Note: the PDK is modified. The flow below ran on IHP SG13G2 with a modified .lib file, in which the cells' delays, pin capacitances and power were randomly rescaled. The results are therefore not those of the original IHP SG13G2. The other PDK files (.lef, .gds, wire RC) are unchanged.

--- src/rtl/gate_window_ctrl_pkg.sv ---
// Shared types and default sizing for the clock-enable window generator.
package gate_ctrl_pkg;

   typedef enum logic [1:0] {
      IDLE = 2'd0,
      ON   = 2'd1,
      OFF  = 2'd2
   } gate_state_e;

   localparam int CNT_W_DEF = 30;

   // Short defaults keep simulation runs fast; silicon runs a 1 s period with a 10 ms window.
`ifdef SIMULATION
   localparam int DEF_PERIOD_DEF = 1_000 - 1;
   localparam int DEF_ON_DEF     = 10 - 1;
`else
   localparam int DEF_PERIOD_DEF = 100_000_000 - 1;
   localparam int DEF_ON_DEF     = 1_000_000 - 1;
`endif

endpackage

--- src/rtl/gate_window_ctrl_if.sv ---
// Configuration port: valid/ready request carrying period, window and mode, plus reject pulse.
interface gate_window_ctrl_if
   import gate_ctrl_pkg::*;
#(
   parameter int CNT_W = CNT_W_DEF
) ();
   logic             cfg_valid;
   logic             cfg_ready;
   logic [CNT_W-1:0] cfg_period;
   logic [CNT_W-1:0] cfg_on;
   logic             cfg_oneshot;
   logic             err_cfg;

   modport master (
      output cfg_valid, cfg_period, cfg_on, cfg_oneshot,
      input  cfg_ready, err_cfg
   );

   modport slave (
      input  cfg_valid, cfg_period, cfg_on, cfg_oneshot,
      output cfg_ready, err_cfg
   );
endinterface

--- src/rtl/gate_cfg_shadow.sv ---
// Config handshake, range check, shadow and active registers. A request accepted while
// running waits in the shadow until the FSM signals a period boundary via apply_i.
module gate_cfg_shadow
   import gate_ctrl_pkg::*;
#(
   parameter int CNT_W      = CNT_W_DEF,
   parameter int DEF_PERIOD = DEF_PERIOD_DEF,
   parameter int DEF_ON     = DEF_ON_DEF
) (
   input  logic             clk,
   input  logic             rst_n,
   input  logic             idle_i,
   input  logic             apply_i,
   gate_window_ctrl_if.slave cfg,
   output logic [CNT_W-1:0] act_period_o,
   output logic [CNT_W-1:0] act_on_o,
   output logic             act_oneshot_o,
   output logic [CNT_W-1:0] act_period_nxt_o
);

   logic [CNT_W-1:0] act_period_q, act_period_d;
   logic [CNT_W-1:0] act_on_q, act_on_d;
   logic             act_oneshot_q, act_oneshot_d;
   logic [CNT_W-1:0] shd_period_q, shd_period_d;
   logic [CNT_W-1:0] shd_on_q, shd_on_d;
   logic             shd_oneshot_q, shd_oneshot_d;
   logic             pend_q, pend_d;
   logic             ready_q, ready_d;
   logic             err_q, err_d;
   logic             hs;
   logic             bad;

   // Accept, reject, shadow or load directly; promote the shadow on apply.
   always_comb begin
      act_period_d  = act_period_q;
      act_on_d      = act_on_q;
      act_oneshot_d = act_oneshot_q;
      shd_period_d  = shd_period_q;
      shd_on_d      = shd_on_q;
      shd_oneshot_d = shd_oneshot_q;
      pend_d        = pend_q;
      ready_d       = ready_q;
      hs            = cfg.cfg_valid && ready_q;
      bad           = cfg.cfg_on > cfg.cfg_period;
      err_d         = hs && bad;
      if (pend_q && apply_i) begin
         act_period_d  = shd_period_q;
         act_on_d      = shd_on_q;
         act_oneshot_d = shd_oneshot_q;
         pend_d        = 1'b0;
         ready_d       = 1'b1;
      end
      // ready_q=1 implies pend_q=0, so this never collides with the promotion above.
      if (hs && !bad) begin
         if (idle_i) begin
            act_period_d  = cfg.cfg_period;
            act_on_d      = cfg.cfg_on;
            act_oneshot_d = cfg.cfg_oneshot;
         end else begin
            shd_period_d  = cfg.cfg_period;
            shd_on_d      = cfg.cfg_on;
            shd_oneshot_d = cfg.cfg_oneshot;
            pend_d        = 1'b1;
            ready_d       = 1'b0;
         end
      end
   end

   // Register file state; reset drops any pending shadow.
   always_ff @(posedge clk) begin
      if (!rst_n) begin
         act_period_q  <= CNT_W'(DEF_PERIOD);
         act_on_q      <= CNT_W'(DEF_ON);
         act_oneshot_q <= 1'b0;
         shd_period_q  <= '0;
         shd_on_q      <= '0;
         shd_oneshot_q <= 1'b0;
         pend_q        <= 1'b0;
         ready_q       <= 1'b1;
         err_q         <= 1'b0;
      end else begin
         act_period_q  <= act_period_d;
         act_on_q      <= act_on_d;
         act_oneshot_q <= act_oneshot_d;
         shd_period_q  <= shd_period_d;
         shd_on_q      <= shd_on_d;
         shd_oneshot_q <= shd_oneshot_d;
         pend_q        <= pend_d;
         ready_q       <= ready_d;
         err_q         <= err_d;
      end
   end

   assign cfg.cfg_ready     = ready_q;
   assign cfg.err_cfg       = err_q;
   assign act_period_o      = act_period_q;
   assign act_on_o          = act_on_q;
   assign act_oneshot_o     = act_oneshot_q;
   assign act_period_nxt_o  = act_period_d;

endmodule

--- src/rtl/gate_window_ctrl.sv ---
// Clock-enable window generator feeding a BUFGCE CE pin: ce high for (on+1) of every
// (period+1) clk cycles, all outputs taken directly from flops.
//
//  state | meaning
//  IDLE  | stopped, cnt held at 0, ce low
//  ON    | enable window active, ce high
//  OFF   | remainder of period, ce low
module gate_window_ctrl
   import gate_ctrl_pkg::*;
#(
   parameter int CNT_W      = CNT_W_DEF,
   parameter int DEF_PERIOD = DEF_PERIOD_DEF,
   parameter int DEF_ON     = DEF_ON_DEF
) (
   input  logic clk,
   input  logic rst_n,
   gate_window_ctrl_if.slave cfg,
   input  logic start,
   input  logic stop,
   output logic ce,
   output logic busy,
   output logic period_tick
);

   gate_state_e      state_q, state_d;
   logic [CNT_W-1:0] cnt_q, cnt_d;
   logic             stop_pend_q, stop_pend_d;
   logic             ce_q, busy_q, tick_q;
   logic [CNT_W-1:0] act_period, act_on, act_period_nxt;
   logic             act_oneshot;
   logic             wrap, at_on, stop_eff, apply;

   assign wrap     = cnt_q == act_period;
   assign at_on    = cnt_q == act_on;
   assign stop_eff = stop_pend_q | stop;
   // Shadow may promote at every period wrap, and also once stopped so it never strands.
   assign apply    = (state_q == IDLE) || wrap;

   gate_cfg_shadow #(
      .CNT_W      (CNT_W),
      .DEF_PERIOD (DEF_PERIOD),
      .DEF_ON     (DEF_ON)
   ) u_shadow (
      .clk              (clk),
      .rst_n            (rst_n),
      .idle_i           (state_q == IDLE),
      .apply_i          (apply),
      .cfg              (cfg),
      .act_period_o     (act_period),
      .act_on_o         (act_on),
      .act_oneshot_o    (act_oneshot),
      .act_period_nxt_o (act_period_nxt)
   );

   // Next state, counter and stop-pending; a stop in ON lets the window finish.
   always_comb begin
      state_d     = state_q;
      cnt_d       = cnt_q;
      stop_pend_d = stop_pend_q;
      case (state_q)
         IDLE: begin
            cnt_d = '0;
            if (start && !stop) state_d = ON;
         end
         ON: begin
            cnt_d = wrap ? '0 : cnt_q + CNT_W'(1);
            if (stop) stop_pend_d = 1'b1;
            if (at_on) begin
               if (wrap) begin
                  if (act_oneshot || stop_eff) state_d = IDLE;
               end else if (stop_eff) begin
                  state_d = IDLE;
               end else begin
                  state_d = OFF;
               end
            end
         end
         OFF: begin
            cnt_d = wrap ? '0 : cnt_q + CNT_W'(1);
            if (stop)                    state_d = IDLE;
            else if (wrap && act_oneshot) state_d = IDLE;
            else if (wrap)                state_d = ON;
         end
         default: state_d = IDLE;
      endcase
      if (state_d == IDLE) begin
         cnt_d       = '0;
         stop_pend_d = 1'b0;
      end
   end

   // State, counter and registered outputs derived from next-state values.
   always_ff @(posedge clk) begin
      if (!rst_n) begin
         state_q     <= IDLE;
         cnt_q       <= '0;
         stop_pend_q <= 1'b0;
         ce_q        <= 1'b0;
         busy_q      <= 1'b0;
         tick_q      <= 1'b0;
      end else begin
         state_q     <= state_d;
         cnt_q       <= cnt_d;
         stop_pend_q <= stop_pend_d;
         ce_q        <= state_d == ON;
         busy_q      <= state_d != IDLE;
         tick_q      <= (state_d != IDLE) && (cnt_d == act_period_nxt);
      end
   end

   assign ce          = ce_q;
   assign busy        = busy_q;
   assign period_tick = tick_q;

endmodule

--- src/flat_wrapper.sv ---
// flat-port wrapper written by rule: the top's interface ports become plain ports
module gate_window_ctrl_flat import gate_ctrl_pkg::*;
#(
   parameter int CNT_W      = CNT_W_DEF,
   parameter int DEF_PERIOD = DEF_PERIOD_DEF,
   parameter int DEF_ON     = DEF_ON_DEF
)
  (clk, rst_n, start, stop, ce, busy, period_tick, cfg_cfg_valid, cfg_cfg_period, cfg_cfg_on, cfg_cfg_oneshot, cfg_cfg_ready, cfg_err_cfg);
  gate_window_ctrl_if #(.CNT_W(CNT_W)) cfg_i ();
  input  logic clk;
  input  logic rst_n;
  input  logic start;
  input  logic stop;
  output logic ce;
  output logic busy;
  output logic period_tick;
  input wire logic [$bits(cfg_i.cfg_valid)-1:0] cfg_cfg_valid;
  input wire logic [$bits(cfg_i.cfg_period)-1:0] cfg_cfg_period;
  input wire logic [$bits(cfg_i.cfg_on)-1:0] cfg_cfg_on;
  input wire logic [$bits(cfg_i.cfg_oneshot)-1:0] cfg_cfg_oneshot;
  output wire logic [$bits(cfg_i.cfg_ready)-1:0] cfg_cfg_ready;
  output wire logic [$bits(cfg_i.err_cfg)-1:0] cfg_err_cfg;
  assign cfg_i.cfg_valid = cfg_cfg_valid;
  assign cfg_i.cfg_period = cfg_cfg_period;
  assign cfg_i.cfg_on = cfg_cfg_on;
  assign cfg_i.cfg_oneshot = cfg_cfg_oneshot;
  assign cfg_cfg_ready = cfg_i.cfg_ready;
  assign cfg_err_cfg = cfg_i.err_cfg;
  gate_window_ctrl #(.CNT_W(CNT_W), .DEF_PERIOD(DEF_PERIOD), .DEF_ON(DEF_ON)) u_core (.clk(clk), .rst_n(rst_n), .cfg(cfg_i), .start(start), .stop(stop), .ce(ce), .busy(busy), .period_tick(period_tick));
endmodule
--- config.mk ---
export PLATFORM = ihp-sg13g2
export DESIGN_NAME = gate_window_ctrl_flat
export DESIGN_NICKNAME = d
export VERILOG_FILES = /design/src/rtl/gate_window_ctrl_pkg.sv /design/src/rtl/gate_window_ctrl_if.sv /design/src/rtl/gate_cfg_shadow.sv /design/src/rtl/gate_window_ctrl.sv /design/src/flat_wrapper.sv
export SDC_FILE = /design/constraint.sdc
export NUM_CORES = 1
export LEC_CHECK = 0
export BUFFER_PORTS_ARGS = -buffer_cell sg13g2_buf_2
export CAP_MARGIN = 20
export CORE_UTILIZATION = 60
export DETAILED_ROUTE_END_ITERATION = 12
export LIB_FILES = /design/modified/sg13g2_stdcell_typ_1p20V_25C.lib
export PLACE_DENSITY = 0.77
export SKIP_CTS_REPAIR_TIMING = 1
export SLEW_MARGIN = 30
export SYNTH_ARGS = -nofsm -noshare
export SYNTH_HDL_FRONTEND = slang
export SYNTH_HIERARCHICAL = 1
export SYNTH_SLANG_ARGS = --single-unit
--- constraint.sdc ---
create_clock -name clk -period 6.7 [get_ports clk]
set_input_delay 0.335 -clock clk [delete_from_list [all_inputs] [get_ports clk]]
set_output_delay 0.335 -clock clk [all_outputs]
set_load 0.05 [all_outputs]
--- ihp-sg13g2_excerpts/config.mk ---
# Excerpt of ihp-sg13g2/config.mk
# The design's config.mk overrides what is set with ?=.
export DONT_USE_CELLS += \
sg13g2_lgcp_1 \
sg13g2_sighold \
sg13g2_slgcp_1 \
sg13g2_dfrbp_2
export MIN_ROUTING_LAYER    ?= Metal2
export MAX_ROUTING_LAYER    ?= Metal5
--- ihp-sg13g2_excerpts/tech.lef ---
# Excerpt of ihp-sg13g2/lef/sg13g2_tech.lef
LAYER Metal1
  TYPE ROUTING ;
  DIRECTION HORIZONTAL ;
  PITCH 0.42 ;
  WIDTH 0.16 ;
END Metal1
LAYER Metal2
  TYPE ROUTING ;
  DIRECTION VERTICAL ;
  PITCH 0.48 ;
  WIDTH 0.20 ;
END Metal2
LAYER Metal3
  TYPE ROUTING ;
  DIRECTION HORIZONTAL ;
  PITCH 0.42 ;
  WIDTH 0.20 ;
END Metal3
LAYER Metal4
  TYPE ROUTING ;
  DIRECTION VERTICAL ;
  PITCH 0.48 ;
  WIDTH 0.20 ;
END Metal4
LAYER Metal5
  TYPE ROUTING ;
  DIRECTION HORIZONTAL ;
  PITCH 0.42 ;
  WIDTH 0.20 ;
END Metal5
# Excerpt of ihp-sg13g2/lef/sg13g2_stdcell.lef
SITE CoreSite
  CLASS CORE ;
  SIZE 0.48 BY 3.78 ;
END CoreSite
--- ihp-sg13g2_excerpts/setRC.tcl ---
# Excerpt of ihp-sg13g2/setRC.tcl
# kohm/um and pF/um, for estimates until the routed wires are extracted.
set_layer_rc -layer Metal2 -resistance 2.53519E-03 -capacitance 1.69121E-04
set_layer_rc -layer Metal3 -resistance 1.54329E-03 -capacitance 1.82832E-04
set_layer_rc -layer Metal4 -resistance 6.31424E-04 -capacitance 1.66454E-04
set_layer_rc -layer Metal5 -resistance 6.84051E-04 -capacitance 8.57431E-05
set_wire_rc -signal -resistance 2.07259E-03 -capacitance 1.73072E-04
set_wire_rc -clock -resistance 2.48603E-03 -capacitance 1.44812E-04
--- ihp-sg13g2_excerpts/modified/cells.lib ---
/* modified .lib: these are not the original PDK's values */
/* Excerpt of the modified library that the flow read. It holds, for a selection of cell families,
   the type with the most total area after synthesis (run 1). It also covers part of the worst setup
   path after layout (run 1). Some of that path's arcs have their delay table, with only the index
   points near the path's slews and loads. Where several tables fit an arc's edges, the slowest sets
   its delay; tables that set no delay on this path are left out. The other tables are samples, cut
   to their first index points. Other cells, attributes and tables are omitted. */
/* /design/modified/sg13g2_stdcell_typ_1p20V_25C.lib (modified) */
library (sg13g2_stdcell_typ_1p20V_25C) {
  delay_model : table_lookup;
  capacitive_load_unit (1,pf);
  leakage_power_unit : "1pW";
  time_unit : "1ns";
  voltage_unit : "1V";
  nom_voltage : 1.2;
  power_lut_template (POWER_7x7ds1) {
    variable_1 : input_transition_time;
    variable_2 : total_output_net_capacitance;
  }
  lu_table_template (TIMING_DELAY_7x7ds1) {
    variable_1 : input_net_transition;
    variable_2 : total_output_net_capacitance;
  }
  power_lut_template (passive_POWER_7x1ds1) {
    variable_1 : input_transition_time;
  }
  cell (sg13g2_a21oi_1) {
    area : 9.072;
    cell_leakage_power : 171.716;
    pin (Y) {
      direction : "output";
      function : "!((A1*A2)+B1)";
    }
    pin (A1) {
      direction : "input";
      capacitance : 0.00370712;
    }
    pin (A2) {
      direction : "input";
      capacitance : 0.00375087;
    }
    pin (B1) {
      direction : "input";
      capacitance : 0.0035403;
    }
  }
  cell (sg13g2_a221oi_1) {
    area : 14.5152;
    pin (Y) {
      direction : "output";
      function : "!((A1*A2)+(B1*B2)+C1)";
      timing () {
        related_pin : "C1";
        timing_sense : negative_unate;
        timing_type : combinational;
        when : "(!A1 * !A2 * B1 * !B2)";
        cell_rise (TIMING_DELAY_7x7ds1) {
          index_1 ("0.0186, 0.0966, 0.174, 0.3294");
          index_2 ("0.001, 0.0234");
          values ( \
            "0.0723941, 0.271183", \
            "0.106188, 0.309614", \
            "0.130057, 0.347774", \
            "0.163266, 0.420959" \
          );
        }
      }
    }
    pin (A1) {
      direction : "input";
      capacitance : 0.00364886;
    }
    pin (A2) {
      direction : "input";
      capacitance : 0.00369304;
    }
    pin (B1) {
      direction : "input";
      capacitance : 0.00359717;
    }
    pin (B2) {
      direction : "input";
      capacitance : 0.00371533;
    }
    pin (C1) {
      direction : "input";
      capacitance : 0.00351276;
    }
  }
  cell (sg13g2_and2_1) {
    area : 9.072;
    cell_leakage_power : 317.879;
    pin (X) {
      direction : "output";
      function : "(A*B)";
      internal_power () {
        related_pin : "B";
        rise_power (POWER_7x7ds1) {
          index_1 ("0.0186, 0.0966, 0.174");
          index_2 ("0.001, 0.0234, 0.039");
          values ( \
            "0.00770789, 0.00810488, 0.0081072", \
            "0.00746471, 0.00782009, 0.00791511", \
            "0.00742041, 0.00771665, 0.00775094" \
          );
        }
      }
    }
    pin (A) {
      direction : "input";
      capacitance : 0.00249171;
    }
    pin (B) {
      direction : "input";
      capacitance : 0.0024854;
    }
  }
  cell (sg13g2_and4_1) {
    area : 14.5152;
    pin (X) {
      direction : "output";
      function : "(A*B*C*D)";
      timing () {
        related_pin : "B";
        timing_sense : positive_unate;
        timing_type : combinational;
        cell_rise (TIMING_DELAY_7x7ds1) {
          index_1 ("0.0966, 0.174");
          index_2 ("0.001, 0.0234");
          values ( \
            "0.157046, 0.240545", \
            "0.18056, 0.26552" \
          );
        }
      }
    }
    pin (A) {
      direction : "input";
      capacitance : 0.00232237;
    }
    pin (B) {
      direction : "input";
      capacitance : 0.00244587;
    }
    pin (C) {
      direction : "input";
      capacitance : 0.00244137;
    }
    pin (D) {
      direction : "input";
      capacitance : 0.00244917;
    }
  }
  cell (sg13g2_buf_16) {
    area : 45.36;
    cell_leakage_power : 2161.21;
    pin (X) {
      direction : "output";
      function : "A";
    }
    pin (A) {
      direction : "input";
      capacitance : 0.0213124;
    }
  }
  cell (sg13g2_dfrbpq_1) {
    area : 48.9888;
    cell_leakage_power : 1225.24;
    pin (Q) {
      direction : "output";
      function : "IQ";
      timing () {
        related_pin : "CLK";
        timing_sense : non_unate;
        timing_type : rising_edge;
        cell_rise (TIMING_DELAY_7x7ds1) {
          index_1 ("0.0186, 0.0966, 0.174");
          index_2 ("0.001, 0.0234");
          values ( \
            "0.14537, 0.206047", \
            "0.180311, 0.241523", \
            "0.204183, 0.265283" \
          );
        }
      }
    }
    pin (CLK) {
      direction : "input";
      capacitance : 0.00326822;
      internal_power () {
        rise_power (passive_POWER_7x1ds1) {
          index_1 ("0.0186, 0.0966, 0.174");
          values ( \
            "0.0160179, 0.0154577, 0.015496" \
          );
        }
      }
    }
    pin (D) {
      direction : "input";
      capacitance : 0.00167515;
    }
    pin (RESET_B) {
      direction : "input";
      capacitance : 0.00600226;
    }
    ff (IQ,IQN) {
      clear : "RESET_B'";
      clocked_on : "CLK";
      next_state : "D";
    }
  }
  cell (sg13g2_dlygate4sd3_1) {
    area : 16.3296;
    pin (X) {
      direction : "output";
      function : "A";
      timing () {
        related_pin : "A";
        timing_sense : positive_unate;
        timing_type : combinational;
        cell_fall (TIMING_DELAY_7x7ds1) {
          index_1 ("0.0186, 0.0966, 0.174");
          index_2 ("0.001, 0.0234");
          values ( \
            "0.545574, 0.664319", \
            "0.611154, 0.729863", \
            "0.666091, 0.784896" \
          );
        }
      }
    }
    pin (A) {
      direction : "input";
      capacitance : 0.00187719;
    }
  }
  cell (sg13g2_inv_1) {
    area : 5.4432;
    cell_leakage_power : 119.706;
    pin (Y) {
      direction : "output";
      function : "!(A)";
      timing () {
        related_pin : "A";
        timing_sense : negative_unate;
        timing_type : combinational;
        cell_rise (TIMING_DELAY_7x7ds1) {
          index_1 ("0.0186, 0.0966");
          index_2 ("0.001, 0.0234, 0.039");
          values ( \
            "0.0199478, 0.08235, 0.124293", \
            "0.0386384, 0.123558, 0.167172" \
          );
        }
      }
    }
    pin (A) {
      direction : "input";
      capacitance : 0.00346961;
    }
  }
  cell (sg13g2_mux2_1) {
    area : 18.144;
    cell_leakage_power : 416.313;
    pin (X) {
      direction : "output";
      function : "(!S*A0)+(S*A1)";
      timing () {
        related_pin : "S";
        timing_sense : negative_unate;
        timing_type : combinational;
        when : "(A0 * !A1)";
        cell_rise (TIMING_DELAY_7x7ds1) {
          index_1 ("0.174, 0.3294");
          index_2 ("0.039, 0.0648");
          values ( \
            "0.234484, 0.294008", \
            "0.258987, 0.318561" \
          );
        }
      }
      internal_power () {
        related_pin : "S";
        rise_power (POWER_7x7ds1) {
          index_1 ("0.0186, 0.0966");
          index_2 ("0.001, 0.0234");
          values ( \
            "0.0109829, 0.0114434", \
            "0.0108724, 0.0113095" \
          );
        }
      }
    }
    pin (A0) {
      direction : "input";
      capacitance : 0.00269713;
    }
    pin (A1) {
      direction : "input";
      capacitance : 0.00279807;
    }
    pin (S) {
      direction : "input";
      capacitance : 0.0048988;
    }
  }
  cell (sg13g2_nand2_1) {
    area : 7.2576;
    cell_leakage_power : 154.367;
    pin (Y) {
      direction : "output";
      function : "!(A*B)";
    }
    pin (A) {
      direction : "input";
      capacitance : 0.00285707;
    }
    pin (B) {
      direction : "input";
      capacitance : 0.00294834;
    }
  }
  cell (sg13g2_nand2b_1) {
    area : 9.072;
    pin (Y) {
      direction : "output";
      function : "!(!A_N*B)";
      timing () {
        related_pin : "A_N";
        timing_sense : positive_unate;
        timing_type : combinational;
        cell_rise (TIMING_DELAY_7x7ds1) {
          index_1 ("0.0186, 0.0966, 0.174, 0.3294");
          index_2 ("0.001, 0.0234, 0.039");
          values ( \
            "0.0468809, 0.105807, 0.144976", \
            "0.076897, 0.136336, 0.175674", \
            "0.0958275, 0.155811, 0.195086", \
            "0.122502, 0.184501, 0.223697" \
          );
        }
      }
    }
    pin (A_N) {
      direction : "input";
      capacitance : 0.00221976;
    }
    pin (B) {
      direction : "input";
      capacitance : 0.00299512;
    }
  }
  cell (sg13g2_nor2_1) {
    area : 7.2576;
    cell_leakage_power : 91.2159;
    pin (Y) {
      direction : "output";
      function : "!(A+B)";
      timing () {
        related_pin : "A";
        timing_sense : negative_unate;
        timing_type : combinational;
        cell_rise (TIMING_DELAY_7x7ds1) {
          index_1 ("0.0186, 0.0966, 0.174");
          index_2 ("0.001, 0.0234");
          values ( \
            "0.0360752, 0.148709", \
            "0.0564251, 0.175474", \
            "0.0674825, 0.198829" \
          );
        }
      }
    }
    pin (A) {
      direction : "input";
      capacitance : 0.0040137;
    }
    pin (B) {
      direction : "input";
      capacitance : 0.00385316;
    }
  }
  cell (sg13g2_o21ai_1) {
    area : 9.072;
    cell_leakage_power : 150.702;
    pin (Y) {
      direction : "output";
      function : "!((A1+A2)*B1)";
      timing () {
        related_pin : "A1";
        timing_sense : negative_unate;
        timing_type : combinational;
        cell_rise (TIMING_DELAY_7x7ds1) {
          index_1 ("0.0186, 0.0966, 0.174");
          index_2 ("0.001, 0.0234");
          values ( \
            "0.0842203, 0.28177", \
            "0.120139, 0.3226", \
            "0.143494, 0.357544" \
          );
        }
      }
    }
    pin (A1) {
      direction : "input";
      capacitance : 0.00455159;
    }
    pin (A2) {
      direction : "input";
      capacitance : 0.00450981;
    }
    pin (B1) {
      direction : "input";
      capacitance : 0.004333;
    }
  }
  cell (sg13g2_or2_1) {
    area : 9.072;
    cell_leakage_power : 251.62;
    pin (X) {
      direction : "output";
      function : "(A+B)";
    }
    pin (A) {
      direction : "input";
      capacitance : 0.00291312;
    }
    pin (B) {
      direction : "input";
      capacitance : 0.0027106;
    }
  }
  cell (sg13g2_or4_1) {
    area : 14.5152;
    pin (X) {
      direction : "output";
      function : "(A+B+C+D)";
      timing () {
        related_pin : "A";
        timing_sense : positive_unate;
        timing_type : combinational;
        cell_fall (TIMING_DELAY_7x7ds1) {
          index_1 ("0.0186, 0.0966, 0.174");
          index_2 ("0.001, 0.0234");
          values ( \
            "0.214274, 0.314286", \
            "0.244386, 0.344374", \
            "0.266109, 0.366817" \
          );
        }
      }
    }
    pin (A) {
      direction : "input";
      capacitance : 0.00305366;
    }
    pin (B) {
      direction : "input";
      capacitance : 0.00294664;
    }
    pin (C) {
      direction : "input";
      capacitance : 0.00290798;
    }
    pin (D) {
      direction : "input";
      capacitance : 0.0028111;
    }
  }
  cell (sg13g2_tiehi) {
    area : 7.2576;
    cell_leakage_power : 74.3246;
    pin (L_HI) {
      direction : "output";
      function : "1";
    }
  }
  cell (sg13g2_xnor2_1) {
    area : 14.5152;
    cell_leakage_power : 331.104;
    pin (Y) {
      direction : "output";
      function : "!(A^B)";
      timing () {
        related_pin : "A";
        timing_sense : non_unate;
        timing_type : combinational;
        cell_rise (TIMING_DELAY_7x7ds1) {
          index_1 ("0.0186, 0.0966");
          index_2 ("0.001, 0.0234");
          values ( \
            "0.0571159, 0.195736", \
            "0.0860347, 0.229512" \
          );
        }
      }
    }
    pin (A) {
      direction : "input";
      capacitance : 0.00640884;
    }
    pin (B) {
      direction : "input";
      capacitance : 0.00580067;
    }
  }
}
The following results are with the modified .lib, not the original.
# Cells and area after synthesis (run 1), for the excerpt's cell types
[synth_cells_by_type]
columns = ["cell", "count", "area_um2"]
rows = [
  ["dfrbpq_1", 160, 7838.2],
  ["mux2_1", 193, 3501.8],
  ["and2_1", 146, 1324.5],
  ["xnor2_1", 70, 1016.1],
  ["nand2_1", 109, 791.1],
  ["buf_16", 16, 725.8],
  ["nand2b_1", 72, 653.2],
  ["nor2_1", 86, 624.2],
  ["a21oi_1", 44, 399.2],
  ["o21ai_1", 40, 362.9],
  ["a221oi_1", 19, 275.8],
  ["or2_1", 30, 272.2],
  ["and4_1", 13, 188.7],
  ["inv_1", 30, 163.3],
  ["or4_1", 7, 101.6],
  ["tiehi", 2, 14.5],
  ["other types (22)", 312, 3557.0],
  ["all cells", 1349, 21809.9],
]

# Cell delays on the worst setup path of the routed design (run 1)
# With extracted wires. A load is pins plus wire; the timer also models wire resistance, so a delay can differ from the table's value at that load.
[layout_launch]
kind = "input to register"
port_arrival_ns = 0.3350
[layout_path_arcs]
columns = ["cell", "pins", "edge_in_out", "wire_delay_in_ns", "input_transition_ns", "fanout", "load_pF", "cell_delay_ns"]
rows = [
  ["dlygate4sd3_1", "A -> X", "fall -> fall", 0.0001, 0.0003, 1, 0.0137, 0.5976],
  ["buf_2", "A -> X", "fall -> fall", 0.0003, 0.1061, 4, 0.0213, 0.1946],
  ["xnor2_1", "A -> Y", "fall -> rise", 0.0003, 0.0702, 1, 0.0060, 0.1078],
  ["nand4_1", "D -> Y", "rise -> fall", 0.0000, 0.0905, 2, 0.0268, 0.2824],
  ["nand2b_1", "A_N -> Y", "fall -> fall", 0.0009, 0.2839, 2, 0.0193, 0.1927],
  ["or4_1", "A -> X", "fall -> fall", 0.0006, 0.1249, 1, 0.0100, 0.2925],
  ["o21ai_1", "B1 -> Y", "fall -> rise", 0.0002, 0.0725, 3, 0.0158, 0.1294],
  ["a22oi_1", "A2 -> Y", "rise -> fall", 0.0002, 0.2363, 5, 0.0277, 0.3025],
  ["buf_1", "A -> X", "fall -> fall", 0.0001, 0.2342, 8, 0.0525, 0.3656],
  ["buf_1", "A -> X", "fall -> fall", 0.0003, 0.2549, 5, 0.0370, 0.3192],
  ["mux2_1", "S -> X", "fall -> rise", 0.0007, 0.1846, 6, 0.0461, 0.2516],
  ["nand2b_1", "A_N -> Y", "rise -> rise", 0.0018, 0.1617, 2, 0.0081, 0.1118],
  ["nand3_1", "B -> Y", "rise -> fall", 0.0001, 0.0607, 1, 0.0063, 0.0902],
  ["o21ai_1", "A1 -> Y", "fall -> rise", 0.0001, 0.0715, 1, 0.0037, 0.1328],
  ["nand3_1", "A -> Y", "rise -> fall", 0.0000, 0.0952, 1, 0.0086, 0.1070],
  ["a221oi_1", "C1 -> Y", "fall -> rise", 0.0001, 0.0906, 1, 0.0043, 0.1336],
  ["nand2b_1", "B -> Y", "rise -> fall", 0.0000, 0.1547, 1, 0.0057, 0.0871],
  ["a221oi_1", "C1 -> Y", "fall -> rise", 0.0001, 0.0535, 1, 0.0038, 0.1122],
  ["nand4_1", "C -> Y", "rise -> fall", 0.0000, 0.1560, 1, 0.0144, 0.2079],
  ["a221oi_1", "C1 -> Y", "fall -> rise", 0.0003, 0.1743, 1, 0.0037, 0.1563],
  ["and4_1", "B -> X", "rise -> rise", 0.0000, 0.1496, 1, 0.0047, 0.1870],
]
[layout_capture]
t_arrival_ns = 4.7030
t_required_ns = 7.2587
setup_slack_ns = 2.5557

The following results are with the modified .lib, not the original.
==> impl_metrics.py, run 1 <==
metrics = {
    "run_status": {
        "outcome": "finished, violations left",
        "violations": "max-fanout violations",
    },
    "drt": {
        "drt-pass1-iter-count": 5,
        "drc": 0,
        "top_layer": "Metal5",
        "wirelength_um": 52000,
        "routed-via-count": 10943,
        "postRouteAntennaNets": 0,
        "wire_per_inst_um": 31.2,
        "viasPerCell": 6.56,
        "metal4WireLength_um": 4490,
        "wl_metal3_um": 22700,
        "wl_metal2_um": 24700,
        "drt-initial-drc-count": 928,
    },
    "critical_path": {
        "critPathKind": "in -> reg",
        "critPathSlowestCell": "dlygate4sd3_1",
        "rr_worst_depth": 19,
        "crit_chain": "dlygate4sd3_1 > buf_2 > xnor2_1 > nand4_1 > nand2b_1 > or4_1 > o21ai_1 > a22oi_1 > buf_1 > buf_1 > mux2_1 > nand2b_1 > nand3_1 > o21ai_1 > nand3_1 > a221oi_1 > nand2b_1 > a221oi_1 > nand4_1 > a221oi_1 > and4_1",
        "r2r_end": "u_core/period_tick$_SDFF_PN0_",
        "path_delay_family": "simple AND/OR/NAND/NOR gates",
        "end_kind": "flip-flop",
        "worst_ep_required_time_ps": 7260,
        "r2r-start": "u_core/cnt_q[23]$_SDFF_PN0_",
        "critPathBufInv": 4,
        "arrival_ps": 4700,
        "crit_path_max_fanout": 8,
        "rrSetupSlack_ps": 2670,
        "max_stage_delay_ps": 600,
        "start_kind": "input pin",
    },
    "sta": {
        "drv_slew": 0,
        "fmax_mhz": 241,
        "tns_ps": 0,
        "drv_fanout": 1,
        "maxSlewHeadroom_pct": 76.4,
        "finalCritPeriodShare_pct": 61.9,
        "clock_skew_ps": 8.86,
        "finalHoldViolCount": 0,
        "final-setup-viol-count": 0,
        "setup_slack_ps": 2560,
        "fin_crit_ps": 4140,
        "rsz0062_at_grt": "false",
        "max_slew.worst_pin.slew_ps": 592,
        "hold_ws_ps": 25.9,
    },
    "worst_hold_path": {
        "min_to": "u_core/u_shadow/act_period_o[13]$_SDFF_PN1_",
        "hold_path_depth": 4,
        "hold_path.class": "in -> reg",
        "hold_start": "cfg_cfg_period[13]",
    },
    "logic_synthesis": {
        "ys_types": 38,
        "ys_seq_area_share_pct": 35.9,
        "synthesis.instances": 1349,
        "syn_area_per_cell_um2": 16.2,
        "synth_seq_cells": 160,
        "ys.flop_type": "dfrbpq_1",
        "netlist_area_um2": 21800,
        "yosysWarningCount": 5,
    },
    "cells_and_area": {
        "final_layout_size_suffix_gt1_share_pct": 8.03,
        "fillers": 1720,
        "layoutNonFillerInstCount": 1668,
        "areaGrowthSynthToFinish_pct": 13.3,
        "fin_nets": 1736,
        "antennaDiodeCount": 0,
        "fin_util_pct": 68.8,
    },
    "power_and_ir_drop": {
        "power_leakage_nw": 1280,
        "p_sw_share_pct": 17.3,
        "power_frac_clock_pct": 33.0,
        "p_per_area_nw_per_um2": 142,
        "internal_power_mw": 2.91,
        "p_seq_share_pct": 55.7,
        "comb_power_share_pct": 11.3,
        "p_switching_mw": 0.606,
        "peakVddDrop_mv": 2.69,
    },
    "die": {
        "die_w_um": 226,
        "initial_core_util_pct": 60.7,
        "die_h_um": 226,
        "ioPinCount": 71,
        "std_cell_rows": 50,
        "die_area_um2": 50900,
        "core_area_um2": 35900,
        "taps": 0,
    },
    "grt": {
        "grt_util_all_layers_pct": 13.3,
        "grt_max_degree": 17,
        "antenna_found_initial": 0,
        "grt_pass1_wl_um": 76300,
        "grt_pass1_vias": 10352,
        "overflow": 0,
    },
    "cts": {
        "clockBufferDepth": 3,
        "clk_latency_ps": 670,
        "cts_sinks": 160,
        "cts-htree-levels": 5,
        "cts_tree": "done",
        "root_buffer": "buf_8",
        "path_clk_slew_ps": 40,
        "numCtsBuffers": 49,
    },
    "flow_run": {
        "maxCapViolCount": 0,
    },
    "placement": {
        "dp.cells": 1585,
        "place_ws_ps": 2630,
        "dp_hpwl_um": 41100,
        "io_buffers": 70,
        "gp_congestion": 0.524,
    },
}
==> cells by family (layout without fill, tap and decap cells) <==
logic type	after synthesis	in the layout	synth area share, %
AO/OA/AOI/OAI	145	145	6.98
XOR/XNOR	96	96	6.39
buffers and inverters	135	296	8.87
flip-flops	160	160	35.9
multiplexers	194	194	16.1
other	2	160	0.0666
AND/OR/NAND/NOR	617	617	25.6
==> worst reg2reg max path, stage by stage, from the launching register on <==
cell      delay (ps)
dfrbpq_1         280
xnor2_1          230
nand4_1          220
nor4_2           290
a21oi_2          270
inv_2            180
nand2_1          330
buf_1            470
mux2_1           200
mux2_1           160
nand2b_1          90
nand3_1           80
o21ai_1          130
nand3_1          110
a221oi_1         130
nand2b_1          90
a221oi_1         110
nand4_1          210
a221oi_1         160
and4_1           190
==> sequential cells by signal, indices dropped and copies added, names as in the netlist, 30 cells and up <==
register and flops:
u_core/u_shadow/act_on_o 30, u_core/u_shadow/shd_period_q 30, u_core/cnt_q 30, u_core/u_shadow/shd_on_q 30, u_core/u_shadow/act_period_o 30
==> layer usage <==
metal / track usage, % / vias to the layer above
Metal5: 0 / -
Metal4: 0.698 / 20
Metal3: 20.7 / 604
Metal2: 33.3 / 5093
Metal1: - / 5226
==> stage by stage <==
stage	total power [mW]	area, um^2
floorplan	2.28	23000
global placement	2.35	22600
detailed placement	2.36	22600
CTS	3.50	24200
global route	3.60	24700
finish	3.52	24700
==> cell type report <==
class                      instances  area [um^2]  area share, %
tie                              160         1160           4.70
multi-input combinational       1052        12000           48.7
inverter                          33          189          0.764
timing repair buffer             214         1990           8.06
clock buffer                      49         1500           6.09
sequential                       160         7840           31.7
==> layout by cell type, fill, tap and decap left out, drive strengths merged <==
master and instances:
nor3 16, mux2 194, dlygate4sd3 34, buf 229
nand3b 4, a221oi 19, and3 7, a21oi 45
a21o 14, and2 146, tiehi 160, or4 7
nand2b 72, xor2 26, o21ai 40, nand4 35
nand3 42, or3 6, nor4 21, nor2b 23
xnor2 70, and4 13, inv 33, nor2 86
or2 30, a22oi 27, dfrbpq 160, nand2 109
==> synth_stat cells (4+ instances only) <==
cell type / count / share of area [%]
buf_8: 19 / 2.1
a21oi_1: 44 / 1.8
dfrbpq_1: 160 / 36
buf_16: 16 / 3.3
nand3_1: 42 / 1.7
nand4_1: 35 / 1.7
a221oi_1: 19 / 1.3
nor2b_1: 23 / 0.96
and4_1: 13 / 0.87
or4_1: 7 / 0.47
nor4_1: 16 / 0.80
and3_1: 5 / 0.29
nand2_1: 109 / 3.6
mux2_1: 193 / 16
buf_2: 19 / 0.79
buf_4: 7 / 0.47
nor4_2: 5 / 0.50
buf_1: 41 / 1.4
or3_1: 6 / 0.35
nand2b_1: 72 / 3.0
inv_1: 30 / 0.75
nand3b_1: 4 / 0.23
nor3_1: 14 / 0.58
xor2_1: 26 / 1.7
a21o_1: 14 / 0.82
xnor2_1: 70 / 4.7
o21ai_1: 40 / 1.7
and2_1: 146 / 6.1
or2_1: 30 / 1.2
a22oi_1: 27 / 1.3
nor2_1: 86 / 2.9
==> power by group through the flow <==
stage / logic, mW / clock network (mW) / registers, mW
6_report: 0.397 / 1.16 / 1.96
5_1_grt: 0.425 / 1.21 / 1.96
3_5_place_dp: 0.373 / 0 / 1.98
2_1_floorplan: 0.313 / 0 / 1.97
3_3_place_gp: 0.368 / 0 / 1.98
4_1_cts: 0.375 / 1.16 / 1.96
==> worst max-delay path by stage <==
stage,cells after the start,startpoint,slack (ps),end
after floorplan,21,u_core/ce$_SDFF_PN0_,3590,u_core/period_tick$_SDFF_PN0_
after global placement,19,u_core/cnt_q[26]$_SDFF_PN0_,2770,u_core/period_tick$_SDFF_PN0_
after detailed placement,20,cfg_cfg_period[28],2630,u_core/period_tick$_SDFF_PN0_
after CTS,19,u_core/cnt_q[26]$_SDFF_PN0_,2770,u_core/period_tick$_SDFF_PN0_
after global routing,21,cfg_cfg_on[5],2350,u_core/period_tick$_SDFF_PN0_
final,21,cfg_cfg_on[29],2560,u_core/period_tick$_SDFF_PN0_
Note: power is estimated with default switching activity, not from simulation.
==> run 2, diff against run 1 <==
--- a/config.mk
+++ b/config.mk
@@ -7,7 +7,7 @@
 export LEC_CHECK = 0
 export BUFFER_PORTS_ARGS = -buffer_cell sg13g2_buf_2
 export CAP_MARGIN = 20
-export CORE_UTILIZATION = 60
+export CORE_UTILIZATION = 57
 export DETAILED_ROUTE_END_ITERATION = 12
 export LIB_FILES = /design/modified/sg13g2_stdcell_typ_1p20V_25C.lib
 export PLACE_DENSITY = 0.77
==> constraint.sdc (replaced) <==
create_clock -name clk -period 3.7 [get_ports clk]
set_input_delay 0.185 -clock clk [delete_from_list [all_inputs] [get_ports clk]]
set_output_delay 0.185 -clock clk [all_outputs]
set_load 0.05 [all_outputs]
The following results are with the modified .lib, not the original.
==> impl_metrics.py, run 2 (synthesized netlist as in run 1, its figures left out) <==
metrics = {
    "power_and_ir_drop": {
        "power_frac_clock_pct": 33.1,
        "peakVddDrop_mv": 4.60,
        "comb_power_share_pct": 11.5,
        "internal_power_mw": 5.29,
        "p_per_area_nw_per_um2": 254,
        "power_leakage_nw": 1390,
        "p_switching_mw": 1.13,
        "p_seq_share_pct": 55.4,
        "p_sw_share_pct": 17.6,
        "power_mw": 6.42,
    },
    "sta": {
        "finalCritPeriodShare_pct": 92.0,
        "finalHoldViolCount": 0,
        "drv_fanout": 1,
        "max_slew.worst_pin.slew_ps": 699,
        "final-setup-viol-count": 0,
        "drv_slew": 0,
        "tns_ps": 0,
        "fin_crit_ps": 3400,
        "maxSlewHeadroom_pct": 72.1,
        "rsz0062_at_grt": "false",
        "fmax_mhz": 294,
        "clock_skew_ps": 10.7,
    },
    "cts": {
        "root_buffer": "buf_8",
        "cts_tree": "done",
        "path_clk_slew_ps": 50,
        "numCtsBuffers": 49,
        "clockBufferDepth": 3,
        "cts-htree-levels": 5,
        "clk_latency_ps": 680,
        "cts_sinks": 160,
    },
    "grt": {
        "antenna_found_initial": 0,
        "grt_pass1_vias": 10622,
        "overflow": 0,
        "grt_pass1_wl_um": 78200,
        "grt_util_all_layers_pct": 12.9,
        "grt_max_degree": 17,
    },
    "run_status": {
        "violations": "max-fanout violations",
        "outcome": "finished, violations left",
    },
    "critical_path": {
        "rrSetupSlack_ps": 410,
        "worst_ep_required_time_ps": 4260,
        "start_kind": "input pin",
        "critPathBufInv": 4,
        "arrival_ps": 3970,
        "crit_chain": "dlygate4sd3_1 > buf_2 > xor2_1 > nor4_1 > nand2b_1 > or4_1 > o21ai_1 > a22oi_1 > buf_2 > buf_2 > mux2_1 > nand2b_1 > o21ai_1 > a22oi_1 > a221oi_1 > nand4_1 > a221oi_1 > and4_1",
        "max_stage_delay_ps": 590,
        "crit_top_cell": "buf_2",
        "crit_cells": 18,
        "cp-endpoint": "u_core/period_tick$_SDFF_PN0_",
        "path_delay_family": "buffers and inverters",
        "crit_start": "cfg_cfg_period[23]",
        "critPathKind": "in -> reg",
        "r2r_end": "u_core/period_tick$_SDFF_PN0_",
        "critPathSlowestCell": "dlygate4sd3_1",
        "rr_worst_depth": 19,
        "end_kind": "flip-flop",
        "r2r-start": "u_core/cnt_q[16]$_SDFF_PN0_",
        "crit_path_max_fanout": 7,
    },
    "flow_run": {
        "maxCapViolCount": 0,
    },
    "die": {
        "ioPinCount": 71,
        "die_w_um": 231,
        "die_area_um2": 53200,
        "taps": 0,
        "std_cell_rows": 51,
        "core_area_um2": 37600,
        "die_h_um": 231,
        "initial_core_util_pct": 58.1,
    },
    "placement": {
        "gp_congestion": 0.562,
        "dp_hpwl_um": 42100,
        "io_buffers": 70,
    },
    "drt": {
        "viasPerCell": 6.62,
        "drc": 0,
        "drt-pass1-iter-count": 5,
        "postRouteAntennaNets": 0,
        "drt-initial-drc-count": 1072,
        "routed-via-count": 11294,
        "wire_per_inst_um": 31.7,
        "wirelength_um": 54100,
    },
    "cells_and_area": {
        "layout_common_cells": "mux2_1, dfrbpq_1, tiehi",
        "final_layout_size_suffix_gt1_share_pct": 8.26,
        "final_common_cell": "mux2_1",
        "fin_nets": 1775,
        "areaGrowthSynthToFinish_pct": 15.9,
        "antennaDiodeCount": 0,
    },
    "worst_hold_path": {
        "hold_path.class": "in -> reg",
    },
}
-- run 2: worst min-delay path by stage --
stage,from,end,cells after the start
global placement,u_core/stop_pend_q$_SDFFE_PP0P_,u_core/stop_pend_q$_SDFFE_PP0P_,2
floorplan,rst_n,u_core/state_q[1]$_SDFF_PN0_,1
detailed placement,u_core/stop_pend_q$_SDFFE_PP0P_,u_core/stop_pend_q$_SDFFE_PP0P_,2
global route,start,u_core/ce$_SDFF_PN0_,5
CTS,cfg_cfg_valid,u_core/u_shadow/cfg.err_cfg$_SDFF_PN0_,3
finish,start,u_core/ce$_SDFF_PN0_,5
-- run 2: power by group through the flow --
stage | Clock, mW | Combinational (mW) | Sequential [mW]
after floorplan | 0 | 0.566 | 3.57
after global placement | 0 | 0.662 | 3.60
after detailed placement | 0 | 0.671 | 3.60
after CTS | 2.12 | 0.675 | 3.56
after global routing | 2.21 | 0.787 | 3.56
final | 2.12 | 0.739 | 3.56
-- run 2: layout make-up --
class	instances	area, um^2
Fill cell	1791	12300
Multi-Input combinational cell	1052	12000
Sequential cell	160	7840
Timing Repair Buffer	253	2560
Clock buffer	49	1500
Tie cell	160	1160
Inverter	33	189
-- run 2: worst register-to-register path, stage by stage, from the launching register on --
cell      delay, ps
dfrbpq_1        290
xnor2_1         150
nand4_1         240
nor4_2          240
a21oi_2         210
inv_2            60
nand2_1         220
buf_1           250
mux2_1          150
mux2_1          150
nand2b_1        100
nand3_1          90
o21ai_1         130
nand3_1          90
a221oi_1        120
nand2b_1         90
a221oi_1        120
nand4_1         170
a221oi_1        140
and4_1          180
-- run 2: stage by stage --
stage / hold slack, ps / std cells / util [%] / cell area, um^2 / worst slack, ps
after floorplan: 274 / 1507 / - / 23000 / 589
after global placement: 299 / 1594 / 60.5 / 22700 / 392
after detailed placement: 297 / 1594 / 60.5 / 22700 / 384
after CTS: -273 / 1643 / 64.5 / 24200 / 504
after global routing: 44.4 / 1707 / 67.3 / 25300 / 228
final: 69.9 / 1707 / 67.3 / 25300 / 296
-- run 2: layer usage --
metal / part of all wire [%] / global-route usage, % / wire length [um]
Metal5: 0.36 / 0.110 / 192
Metal4: 9.9 / 1.30 / 5360
Metal3: 43 / 20.0 / 23100
Metal2: 47 / 31.5 / 25400
==> run 3, diff against run 2 <==
--- a/config.mk
+++ b/config.mk
@@ -7,10 +7,12 @@
 export LEC_CHECK = 0
 export BUFFER_PORTS_ARGS = -buffer_cell sg13g2_buf_2
 export CAP_MARGIN = 20
-export CORE_UTILIZATION = 57
+export CELL_PAD_IN_SITES_DETAIL_PLACEMENT = 1
+export CELL_PAD_IN_SITES_GLOBAL_PLACEMENT = 1
+export CORE_UTILIZATION = 46
 export DETAILED_ROUTE_END_ITERATION = 12
 export LIB_FILES = /design/modified/sg13g2_stdcell_typ_1p20V_25C.lib
-export PLACE_DENSITY = 0.77
+export PLACE_DENSITY = 0.76
 export SKIP_CTS_REPAIR_TIMING = 1
 export SLEW_MARGIN = 30
 export SYNTH_ARGS = -nofsm -noshare
The following results are with the modified .lib, not the original.
==> impl_metrics.py, run 3 (synthesized netlist as in run 1, its figures left out) <==
metrics = {
    "run_status": {
        "outcome": "finished, violations left",
        "violations": "max-fanout violations",
    },
    "grt": {
        "overflow": 0,
        "antenna_found_initial": 0,
        "grt_pass1_vias": 10902,
        "grt_util_all_layers_pct": 11.7,
        "grt_pass1_wl_um": 84000,
        "grt_max_degree": 17,
    },
    "critical_path": {
        "end_kind": "flip-flop",
        "start_kind": "input pin",
        "worst_ep_required_time_ps": 4270,
        "arrival_ps": 4170,
        "critPathKind": "in -> reg",
        "crit_path_max_fanout": 7,
    },
    "power_and_ir_drop": {
        "power_leakage_nw": 1870,
        "p_per_area_nw_per_um2": 254,
        "peakVddDrop_mv": 3.72,
        "power_mw": 6.47,
    },
    "cells_and_area": {
        "final_layout_size_suffix_gt1_share_pct": 8.71,
        "fin_nets": 1791,
        "areaGrowthSynthToFinish_pct": 16.9,
        "final_common_cell": "mux2_1",
        "antennaDiodeCount": 0,
        "layout_common_cells": "mux2_1, dfrbpq_1, tiehi",
        "fillers": 3169,
    },
    "placement": {
        "place_ws_ps": 182,
        "dp_hpwl_um": 46500,
        "io_buffers": 70,
        "gp_congestion": 0.520,
    },
    "sta": {
        "drv_slew": 0,
        "fmax_mhz": 278,
        "max_slew.worst_pin.slew_ps": 683,
        "finalHoldViolCount": 0,
        "final-setup-viol-count": 0,
        "clock_skew_ps": 22.9,
        "setup_slack_ps": 96.7,
        "fin_crit_ps": 3600,
        "drv_fanout": 1,
        "finalCritPeriodShare_pct": 97.4,
        "hold_ws_ps": 215,
        "maxSlewHeadroom_pct": 72.8,
    },
    "cts": {
        "cts_sinks": 160,
        "cts-htree-levels": 5,
        "clk_latency_ps": 690,
        "numCtsBuffers": 49,
        "cts_tree": "done",
        "root_buffer": "buf_8",
        "clockBufferDepth": 3,
        "path_clk_slew_ps": 50,
    },
    "die": {
        "taps": 0,
        "ioPinCount": 71,
        "die_w_um": 253,
        "initial_core_util_pct": 46.6,
        "die_area_um2": 63900,
        "std_cell_rows": 57,
        "die_h_um": 253,
        "core_area_um2": 46800,
    },
    "worst_hold_path": {
        "hold_path.class": "in -> reg",
    },
    "drt": {
        "viasPerCell": 6.35,
        "wire_per_inst_um": 34.1,
        "postRouteAntennaNets": 0,
        "drt-pass1-iter-count": 4,
        "routed-via-count": 10939,
        "wirelength_um": 58700,
        "drc": 0,
        "drt-initial-drc-count": 892,
    },
    "flow_run": {
        "maxCapViolCount": 0,
    },
}
==> run 3: cell count changes in the layout (fill, tap and decap cells not counted), sizes merged <==
cell	change
buf	+15
dlygate4sd3	+1
==> run 3: area by class of cell <==
| type | instances | area [um^2] | area share [%] |
|---|---|---|---|
| Timing Repair Buffer | 269 | 2780 | 10.9 |
| Tie cell | 160 | 1160 | 4.55 |
| Sequential cell | 160 | 7840 | 30.7 |
| Inverter | 33 | 189 | 0.740 |
| Clock buffer | 49 | 1500 | 5.90 |
| Multi-Input combinational cell | 1052 | 12000 | 47.2 |
==> run 3: worst max-delay path, cell delays in order <==
cell	delay (ps)
dlygate4sd3_1	560
buf_2	190
nand2b_1	120
o21ai_1	190
a221oi_1	160
a221oi_1	260
o21ai_1	210
a22oi_1	420
buf_2	360
mux2_1	210
nand2b_1	100
nand3_1	90
o21ai_1	130
nand3_1	90
a221oi_1	130
nand2b_1	90
a221oi_1	130
nand4_1	190
a221oi_1	150
and4_1	180
==> run 3: report_power, final <==
group	internal, mW	switching [mW]	total (mW)
logic	0.382	0.382	0.765
clock network	1.42	0.731	2.15
registers	3.49	0.0528	3.55
total	5.30	1.17	6.47
==> run 3: metrics by stage <==
step                      TNS [ps]  util, %  instances  area (um^2)
after detailed placement         0     48.9       1609        22900
after floorplan                  0        -       1507        23000
after global placement           0     48.9       1609        22900
final                            0     54.4       1723        25500
after global routing         -9.26     54.4       1723        25500
after CTS                        0     52.2       1658        24400
==> run 3: routing by layer <==
layer | wire (um) | track usage, % | up-vias
Metal1 | - | - | 5337
Metal2 | 30200 | 28.9 | 5217
Metal3 | 25500 | 18.4 | 375
Metal4 | 2920 | 0.473 | 10
Metal5 | 97 | 0 | -
==> run 3: worst paths after layout <==
kind                                           to  slack, ps  cells past startpoint                            start
setup reg to reg    u_core/period_tick$_SDFF_PN0_        310                     19      u_core/cnt_q[24]$_SDFF_PN0_
hold / removal      u_core/period_tick$_SDFF_PN0_        220                      7                cfg_cfg_period[5]
setup / recovery    u_core/period_tick$_SDFF_PN0_        100                     20                cfg_cfg_period[4]
hold reg to reg   u_core/stop_pend_q$_SDFFE_PP0P_        320                      2  u_core/stop_pend_q$_SDFFE_PP0P_
